==> config.mk <==
export PLATFORM = asap7
export DESIGN_NAME = seq_divider
export DESIGN_NICKNAME = d
export VERILOG_FILES = /design/src/rtl/seq_divider.sv
export SDC_FILE = /design/constraint.sdc
export NUM_CORES = 1
export LEC_CHECK = 0
export ABC_AREA = 1
export BUFFER_PORTS_ARGS = -buffer_cell BUFx3_ASAP7_75t_R
export CORE_UTILIZATION = 35
export CORNER = TC
export CTS_CLUSTER_SIZE = 28
export DETAILED_ROUTE_END_ITERATION = 8
export GPL_ROUTABILITY_DRIVEN = 0
export SYNTH_ARGS = -nofsm -noshare
export SYNTH_HDL_FRONTEND = slang
export SYNTH_SLANG_ARGS = --single-unit
export TNS_END_PERCENT = 20
==> constraint.sdc <==
# times in ps, capacitances in fF
create_clock -name clk -period 460 [get_ports clk]
set_input_delay 138 -clock clk [delete_from_list [all_inputs] [get_ports clk]]
set_output_delay 138 -clock clk [all_outputs]
set_load 1 [all_outputs]
==> src/rtl/seq_divider.sv <==
// seq_divider: multi-cycle unsigned restoring divider, one quotient bit per clock.
// Ports:
//   clk, rstN            - rising-edge clock, async active-low reset
//   start                - request, sampled only when not busy (IDLE or DONE)
//   dividend, divisor    - operands, captured on an accepted start
//   quotient, remainder  - registered results, held until the next completion
//   busy                 - high while iterating
//   done                 - one-cycle pulse when results become valid
//   divByZero            - set with done when divisor was zero, held with results
module seq_divider #(
  parameter int WIDTH = 32
) (
  input  logic             clk,
  input  logic             rstN,
  input  logic             start,
  input  logic [WIDTH-1:0] dividend,
  input  logic [WIDTH-1:0] divisor,
  output logic [WIDTH-1:0] quotient,
  output logic [WIDTH-1:0] remainder,
  output logic             busy,
  output logic             done,
  output logic             divByZero
);

  localparam int CW = $clog2(WIDTH);
  localparam logic [CW-1:0] LAST = CW'(WIDTH - 1);

  typedef enum logic [1:0] {IDLE, RUN, DONE} state_t;

  state_t           state_q, state_d;
  logic [CW-1:0]    cnt_q, cnt_d;
  // Partial remainder is always < divisor, so its top (WIDTH+1-th) bit is
  // always zero between iterations and need not be stored.
  logic [WIDTH-1:0] rem_q, rem_d;
  logic [WIDTH-1:0] quo_q, quo_d;
  logic [WIDTH-1:0] dvs_q, dvs_d;
  logic [WIDTH-1:0] quotient_q, quotient_d;
  logic [WIDTH-1:0] remainder_q, remainder_d;
  logic             dbz_q, dbz_d;

  logic [WIDTH:0]   r_shift;
  logic [WIDTH:0]   trial;

  always_comb begin
    state_d     = state_q;
    cnt_d       = cnt_q;
    rem_d       = rem_q;
    quo_d       = quo_q;
    dvs_d       = dvs_q;
    quotient_d  = quotient_q;
    remainder_d = remainder_q;
    dbz_d       = dbz_q;

    r_shift = {rem_q, quo_q[WIDTH-1]};
    // Trial subtraction as add of inverted divisor with carry-in; bit WIDTH is the sign.
    trial   = r_shift + ~{1'b0, dvs_q} + {{WIDTH{1'b0}}, 1'b1};

    case (state_q)
      IDLE, DONE: begin
        state_d = IDLE;
        if (start) begin
          dvs_d = divisor;
          rem_d = '0;
          quo_d = dividend;
          cnt_d = '0;
          if (divisor == '0) begin
            // Results are decided immediately; no iteration needed.
            quotient_d  = '1;
            remainder_d = dividend;
            dbz_d       = 1'b1;
            state_d     = DONE;
          end else begin
            state_d = RUN;
          end
        end
      end
      RUN: begin
        if (!trial[WIDTH]) begin
          rem_d = trial[WIDTH-1:0];
          quo_d = {quo_q[WIDTH-2:0], 1'b1};
        end else begin
          rem_d = r_shift[WIDTH-1:0];
          quo_d = {quo_q[WIDTH-2:0], 1'b0};
        end
        cnt_d = cnt_q + 1'b1;
        if (cnt_q == LAST) begin
          quotient_d  = quo_d;
          remainder_d = rem_d;
          dbz_d       = 1'b0;
          cnt_d       = '0;
          state_d     = DONE;
        end
      end
      default: state_d = IDLE;
    endcase
  end

  always_ff @(posedge clk or negedge rstN) begin
    if (!rstN) begin
      state_q     <= IDLE;
      cnt_q       <= '0;
      rem_q       <= '0;
      quo_q       <= '0;
      dvs_q       <= '0;
      quotient_q  <= '0;
      remainder_q <= '0;
      dbz_q       <= 1'b0;
    end else begin
      state_q     <= state_d;
      cnt_q       <= cnt_d;
      rem_q       <= rem_d;
      quo_q       <= quo_d;
      dvs_q       <= dvs_d;
      quotient_q  <= quotient_d;
      remainder_q <= remainder_d;
      dbz_q       <= dbz_d;
    end
  end

  assign quotient  = quotient_q;
  assign remainder = remainder_q;
  assign divByZero = dbz_q;
  assign busy      = (state_q == RUN);
  assign done      = (state_q == DONE);

endmodule

==> results.md, run 1 <==
* M4 wire len at 303 um
* Non-filler cells, final at 1753
* Worst Path Required at 322 ps
* # fillers at 2449
* Critical R2R Launch: quo_q[31]
* Reg2reg path depth at 14
* CP max-delay cell: DFFASRHQNx1
* Max incr delay on CP at 91 ps
* Reg2reg end: rem_q[22]
* Port Buffers at 133
* Worst-skew pair later-pin latency at 85 ps
* Placed cells at 1721
* Syn_area_per_cell at 0.130 um^2
* Setup TNS at 0 ps
* Initial Utilization at 0.356
* Crit Path Max Fanout at 11
* RSZ-0062 raised after global routing: no
* Synth unique cells at 29
* Status: completed
* First-pass GRT wire length at 5930 um
* Largest net degree at the start of global routing at 92
* CP Launch Point: state_q[0]
* Setup repair bufs after CTS at 0
* Die W at 23.9 um
* Final-report setup violation count at 0
* Vias per Instance at 6.82
* Max Clock Skew at 9.87 ps
* Busiest layer in global routing: M2
* M3 GRT Util at 0.155
* Min Tclk post-route at 428 ps
* Slew Limit Fails at 0
* DP HPWL at 3060 um
* Wire per inst at 2.21 um
* R2R setup slack at 44 ps
* Share of cells above drive strength 1 at 0.211
* Critical-path cell list: INVx1 > AND2x2 > BUFx3
* CTS Root Buffer Type: BUFx8
* Die area at 572 um^2
* DR WL M3 at 1750 um
* Synth warn at 1
* M2 wire length at 1680 um
* End point of the critical path: busy
* TritonCTS Buffers at 17
* Mapped Cells at 1290
* Hold WC Path Type: register to register
* Die H at 23.9 um
* Max Cap Viol at 0
* Worst-margin pin slew at 211 ps
* Std cell rows at 80
* Max H-tree Level at 4
* Area taken by multi-input logic gates at 91.4 um^2
* Post-synthesis sequential area ratio at 0.379
* CTS tree: built
* Diode count at 0
* Number of global-route vias before repair at 10900
* Fin crit share at 0.931
* Async SR Flop Fraction at 1.00
* CP Capture Type: output port
* Clock transition at path regs at 14 ps
* Drt pass-1 iters at 3
* Reg area at 63.7 um^2
* DRT iter0 DRCs at 207
* # resized after CTS at 0
* Final Hold Vio Count at 0
* Kind of critical path: register to output port
* DRC at 0
* Crit path launch type: register
* #FFs+latches synth at 168
* Gr ovfl total at 0
* Max_slew headroom at 0.341
* IO Count at 134
* M4 usage at 0.0225
* GR M2 Demand/Resource at 0.215
* Clk buf depth at 2
* Critical path arrival at 290 ps
* Hold Buf Count CTS at 0
* Core area at 472 um^2
* # nets final at 1648
* Sink Count at 168
* Cell Area, Synth at 168 um^2
* Via Count at 12000
* WL final at 3870 um
* Most used DFF post-synth: DFFASRHQNx1
* Layout area overhead at 18.0%
* DRT antenna net count at 0
* Maximum clock rate at 2330 MHz
* GRT Util Overall at 0.0845
synth_stat cells, types with 2 or more instances:
cell | count | share of area
AND2x4 | 2 | 0.0017
AND3x1 | 36 | 0.019
XNOR2x2 | 24 | 0.023
NAND2x2 | 4 | 0.0035
AOI21x1 | 141 | 0.098
AO21x1 | 108 | 0.056
BUFx6f | 2 | 0.0017
NAND2x1 | 183 | 0.095
INVx1 | 178 | 0.046
INVx3 | 2 | 0.00087
NOR2x2 | 6 | 0.0052
NOR2x1 | 140 | 0.073
NAND3x1 | 5 | 0.0048
AOI22x1 | 29 | 0.025
BUFx3 | 2 | 0.0010
OAI21x1 | 51 | 0.035
OA21x2 | 2 | 0.0012
INVx2 | 18 | 0.0062
AO32x1 | 34 | 0.024
XOR2x2 | 47 | 0.045
NOR3x1 | 3 | 0.0029
XNOR2x1 | 2 | 0.0021
BUFx2 | 49 | 0.021
AND2x2 | 41 | 0.021
DFFASRHQNx1 | 168 | 0.38
OR4x1 | 10 | 0.0061
cell families after synthesis:
family / count (synthesis) / share of synthesized area
adder cells (fa/ha/maj): 1 / 0.00121
AND/OR/NAND/NOR: 430 / 0.232
buffers and inverters: 251 / 0.0774
other: 1 / 0.000260
AO/OA/AOI/OAI: 366 / 0.240
flip-flops: 168 / 0.379
XOR/XNOR: 73 / 0.0698
state kept, by name, summed over array words and instances, names as in the netlist:
register and count:
rem_q 32, remainder 32, divByZero 1, cnt_q 5
quo_q 32, state_q 2, quotient 32, dvs_q 32
metrics by stage:
stage	utilization	setup WS, ps	hold WS [ps]	area [um^2]
after floorplan	-	28.8	60.9	175
after global placement	0.403	31.3	62.5	191
after detailed placement	0.403	27.2	64.0	191
after CTS	0.420	27.6	64.4	198
after global routing	0.420	20.3	66.6	198
final	0.420	31.6	64.7	198
cell usage in the layout, fill, tap and decap left out, types with 19 or more instances in the layout:
cell type	n
AND2x2	41
AND3x1	36
AO21x1	108
AO32x1	34
AOI21x1	141
AOI22x1	29
BUFx3	145
DFFASRHQNx1	168
INVx1	177
INVx2	19
NAND2x1	183
NOR2x1	140
OAI21x1	51
TIEHIx1	168
XNOR2x2	24
XOR2x2	47
how the worst min path moves through the flow:
stage / startpoint / end / cells after the start
6_report: cnt_q[4] / cnt_q[4] / 1
5_1_grt: divisor[19] / dvs_q[19] / 2
4_1_cts: cnt_q[4] / cnt_q[4] / 1
3_5_place_dp: cnt_q[4] / cnt_q[4] / 1
3_3_place_gp: cnt_q[4] / cnt_q[4] / 1
2_1_floorplan: cnt_q[4] / cnt_q[4] / 1
per-layer routing:
metal	part of all wire	vias to the layer above
M1	-	4565
M3	0.45	569
M6	0	0
M2	0.43	6717
M4	0.078	100
M7	0	-
M5	0.034	0
cell type report:
cell class / count / area share
clock buffers: 21 / 0.0301
clock inverters: 11 / 0.00926
inverters: 198 / 0.0454
multi-input cells: 870 / 0.461
flip-flops and latches: 168 / 0.321
well taps: 160 / 0.0235
tie cells: 168 / 0.0371
repair buffers: 157 / 0.0729
critical path, delay by kind of cell, from the launching register on:
| kind | cells | cell delay, ps |
|---|---|---|
| buffers and inverters | 2 | 63 |
| DFF | 1 | 91 |
| and+or+nand+nor | 1 | 53 |
Power of run 1 is not shown: default switching activity piles up to over one toggle a cycle in this logic, so the estimate is an artifact.
==> run 2: changes to the inputs <==
--- a/config.mk
+++ b/config.mk
@@ -6,7 +6,8 @@
 export NUM_CORES = 1
 export LEC_CHECK = 0
 export ABC_AREA = 1
-export BUFFER_PORTS_ARGS = -buffer_cell BUFx3_ASAP7_75t_R
+export ABC_CLOCK_PERIOD_IN_PS = 460
+export BUFFER_PORTS_ARGS = -buffer_cell BUFx2_ASAP7_75t_R
 export CORE_UTILIZATION = 35
 export CORNER = TC
 export CTS_CLUSTER_SIZE = 28
==> run 2 against run 1 <==
Against the previous run: critical endpoint is now rem_q[21]; wire length down 0.72%; first-iteration DRC count up 12%; clock skew up 6.9 ps; fmax down 2.0%; global-route usage down 0.20 points; via count down 1.1%; cell count up 0.11%; critical path depth up 11; flip-flop and latch count unchanged; register-to-register slack worse by 21 ps; final area down 0.85%.
==> results.md, run 2 (synthesis gave the netlist of run 1 again) <==
* Layout area overhead at 17.0%
* Min Tclk post-route at 437 ps
* Max H-tree Level at 4
* Largest net degree at the start of global routing at 91
* M4 usage at 0.0191
* DRT antenna net count at 0
* Die W at 23.9 um
* Share of cells above drive strength 1 at 0.212
* Setup repair bufs after CTS at 0
* Setup TNS at 0 ps
* Hold Path Stages at 1
* Max incr delay on CP at 71 ps
* First-pass GRT wire length at 5890 um
* Vias per Instance at 6.74
* # nets final at 1651
* Initial Utilization at 0.356
* CP most frequent cell: OAI21x1
* Kind of critical path: register to register
* IO Count at 134
* # resized after CTS at 0
* Maximum clock rate at 2290 MHz
* Gr ovfl total at 0
* CP Capture Type: register
* Non-filler cells, final at 1755
* Clock transition at path regs at 15 ps
* M3 GRT Util at 0.157
* Final Hold Vio Count at 0
* Most common library cell in the layout ignoring fill and taps: NAND2x1
* Max_slew headroom at 0.376
* Crit Path Max Fanout at 14
* Placed cells at 1723
* DP HPWL at 3060 um
* RSZ-0062 raised after global routing: no
* Port Buffers at 133
* TritonCTS Buffers at 17
* Most frequent cells in the layout: NAND2x1 (183), INVx1 (177), DFFASRHQNx1 (168), TIEHIx1 (168), AOI21x1 (141)
* Hold Buf Count CTS at 0
* Drt pass-1 iters at 3
* DRC at 0
* Std cell rows at 80
* Die H at 23.9 um
* Crit path launch type: register
* CTS Root Buffer Type: BUFx8
* Number of global-route vias before repair at 10700
* CTS tree: built
* DRT iter0 DRCs at 232
* WL final at 3840 um
* Max Cap Viol at 0
* Wire per inst at 2.19 um
* Core area at 472 um^2
* Clk buf depth at 2
* Worst Path Required at 517 ps
* Critical-path cell list: INVx1 > NOR2x1 > FAx1 > INVx1 > NOR2x1 > OAI21x1 > OAI21x1 > NAND2x1 > AOI21x1 > OAI21x1 > AOI21x1 > BUFx3 > AOI22x1 > NAND2x1
* Status: completed
* Final-report setup violation count at 0
* CP max-delay cell: DFFASRHQNx1
* Busiest layer in global routing: M2
* Reg2reg path depth at 14
* Diode count at 0
* GR M2 Demand/Resource at 0.208
* Worst-skew pair later-pin latency at 90 ps
* Via Count at 11800
* Sink Count at 168
* Layout Utilization at 0.416
* Max Clock Skew at 16.8 ps
* GRT Util Overall at 0.0825
* Critical path arrival at 495 ps
* Worst-margin pin slew at 200 ps
* Hold WC Path Type: register to register
* Die area at 572 um^2
* Fin crit share at 0.950
* Slew Limit Fails at 0
run 2: cell type report:
class                      count  area [um^2]
multi-input combinational    870         91.4
tie                          168         7.35
clock inverter                 9         1.36
inverter                     198         9.00
timing repair buffer         160         12.9
fill                        2386          276
tap                          160         4.67
sequential                   168         63.7
clock buffer                  22         6.30
run 2: final timing paths:
| check | endpoint | from | slack (ps) |
|---|---|---|---|
| setup reg to reg | rem_q[21] | quo_q[31] | 23 |
| setup / recovery | rem_q[21] | quo_q[31] | 23 |
| hold / removal | cnt_q[4] | cnt_q[4] | 63 |
| hold reg to reg | cnt_q[4] | cnt_q[4] | 63 |
| min in group asynchronous | quo_q[24] | rstN | 66 |
| max in group asynchronous | dvs_q[12] | rstN | 264 |
run 2: through the flow:
step | setup slack, ps | area [um^2] | hold WS (ps)
after floorplan | 28.8 | 175 | 60.9
after global placement | 26.2 | 189 | 62.5
after detailed placement | 23.0 | 189 | 63.5
after CTS | 27.9 | 196 | 63.1
after global routing | 9.22 | 197 | 65.3
final | 22.9 | 197 | 62.7
run 2: critical path: cells and delay by family, from the launching register on:
kind,cells,cell delay (ps)
fa+ha+maj,1,31
simple gates,4,69
flops,1,71
buf+inv,3,86
compound gates,6,136
run 2: metal layers:
| metal | vias to the layer above | part of all wire | wire length [um] |
|---|---|---|---|
| M6 | 0 | 0 | 0 |
| M4 | 86 | 0.078 | 300 |
| M2 | 6603 | 0.42 | 1630 |
| M5 | 0 | 0.028 | 109 |
| M1 | 4569 | - | - |
| M7 | - | 0 | 0 |
| M3 | 564 | 0.47 | 1800 |
Power of run 2 is left out for the same reason.
==> run 3: changes to the inputs <==
--- a/config.mk
+++ b/config.mk
@@ -13,6 +13,7 @@
 export CTS_CLUSTER_SIZE = 28
 export DETAILED_ROUTE_END_ITERATION = 8
 export GPL_ROUTABILITY_DRIVEN = 0
+export PLACE_DENSITY_LB_ADDON = 0.25
 export SYNTH_ARGS = -nofsm -noshare
 export SYNTH_HDL_FRONTEND = slang
 export SYNTH_SLANG_ARGS = --single-unit
==> run 3 against run 2 <==
Against the previous run: register-to-register slack better by 12 ps; die area unchanged; hold slack better by 0.59 ps; via count up 0.72%; largest cell class unchanged.
==> results.md, run 3 (synthesis gave the netlist of run 1 again) <==
* Status: completed
* Hold Buf Count CTS at 0
* DRC at 0
* R2R setup slack at 35 ps
* Crit path launch type: register
* Place WS at 25.2 ps
* Wire per inst at 2.22 um
* Largest net degree at the start of global routing at 75
* M4 wire len at 268 um
* Initial Utilization at 0.356
* Hold WC Path Type: register to register
* Crit Path Max Fanout at 12
* Layout Utilization at 0.415
* # fillers at 2474
* IO Count at 134
* RSZ-0062 raised after global routing: no
* Drt pass-1 iters at 4
* Worst-margin pin slew at 296 ps
* Most common library cell in the layout ignoring fill and taps: NAND2x1
* Die area at 572 um^2
* Reg area at 63.7 um^2
* Die H at 23.9 um
* Gr ovfl total at 0
* # resized after CTS at 0
* CTS tree: built
* Setup repair bufs after CTS at 0
* # nets final at 1654
* Sink Count at 168
* DRT antenna net count at 0
* Std cell rows at 80
* Max H-tree Level at 4
* Share of cells above drive strength 1 at 0.214
* Slew Limit Fails at 0
* Post-route setup slack at 34.8 ps
* Die W at 23.9 um
* Min Tclk post-route at 425 ps
* Max Cap Viol at 0
* DR WL M3 at 1820 um
* Critical path arrival at 484 ps
* Core area at 472 um^2
* CP Capture Type: register
* TritonCTS Buffers at 17
* Worst Path Required at 519 ps
* CTS Root Buffer Type: BUFx8
* WL final at 3900 um
* Most frequent cells in the layout: NAND2x1 (183), INVx1 (177), DFFASRHQNx1 (168), TIEHIx1 (168), AOI21x1 (141)
* DP HPWL at 3080 um
* Maximum clock rate at 2350 MHz
* Final Hold Vio Count at 0
* Clk buf depth at 2
* Via Count at 11900
* Max_slew headroom at 0.0738
* Clock transition at path regs at 15 ps
* Fin crit share at 0.924
* Worst-skew pair later-pin latency at 85 ps
* GRT Util Overall at 0.0852
* First-pass GRT wire length at 5990 um
* Area taken by multi-input logic gates at 91.4 um^2
* Kind of critical path: register to register
* Setup TNS at 0 ps
* Layout area overhead at 16.7%
* Number of global-route vias before repair at 11000
* DRT iter0 DRCs at 231
* Port Buffers at 133
* Vias per Instance at 6.77
* Final-report setup violation count at 0
* Hold WS at 63.3 ps
* Max Clock Skew at 9.04 ps
* M2 wire length at 1710 um
* Diode count at 0
-- run 3: layout make-up --
class,count,area share
clock buffers,18,0.0279
clock inverters,14,0.0103
inverters,198,0.0458
multi-input cells,870,0.466
flip-flops and latches,168,0.324
well taps,160,0.0238
tie cells,168,0.0374
repair buffers,163,0.0647
-- run 3: worst paths after layout --
path | startpoint | cells after the start | endpoint
setup / recovery | dvs_q[17] | 12 | rem_q[23]
hold / removal | cnt_q[4] | 1 | cnt_q[4]
setup reg to reg | dvs_q[17] | 12 | rem_q[23]
hold reg to reg | cnt_q[4] | 1 | cnt_q[4]
max in group asynchronous | rstN | 2 | quotient[22]
min in group asynchronous | rstN | 1 | quotient[26]
-- run 3: worst max-delay path: stages (launching register included) --
cell and delay, ps:
DFFASRHQNx1 80, XNOR2x1 44, AND2x4 32, NAND2x1 21, NOR2x1 26, NAND2x2 23, INVx2 10, OAI21x1 17
NAND3x1 26, AOI21x1 21, BUFx3 38, AOI22x1 30, NAND2x1 20
-- run 3: through the flow --
| step | area (um^2) | std cells |
|---|---|---|
| 2_1_floorplan | 175 | 1457 |
| 3_3_place_gp | 189 | 1727 |
| 3_5_place_dp | 189 | 1727 |
| 4_1_cts | 196 | 1759 |
| 5_1_grt | 196 | 1759 |
| 6_report | 196 | 1759 |
-- run 3: per-layer routing --
metal / global-route usage / share of wire / up-vias
M1: - / - / 4578
M5: 0.0234 / 0.027 / 0
M7: 0 / 0 / -
M6: 0 / 0 / 0
M3: 0.161 / 0.47 / 489
M4: 0.0224 / 0.069 / 82
M2: 0.212 / 0.44 / 6758
Power of run 3 is left out for the same reason.
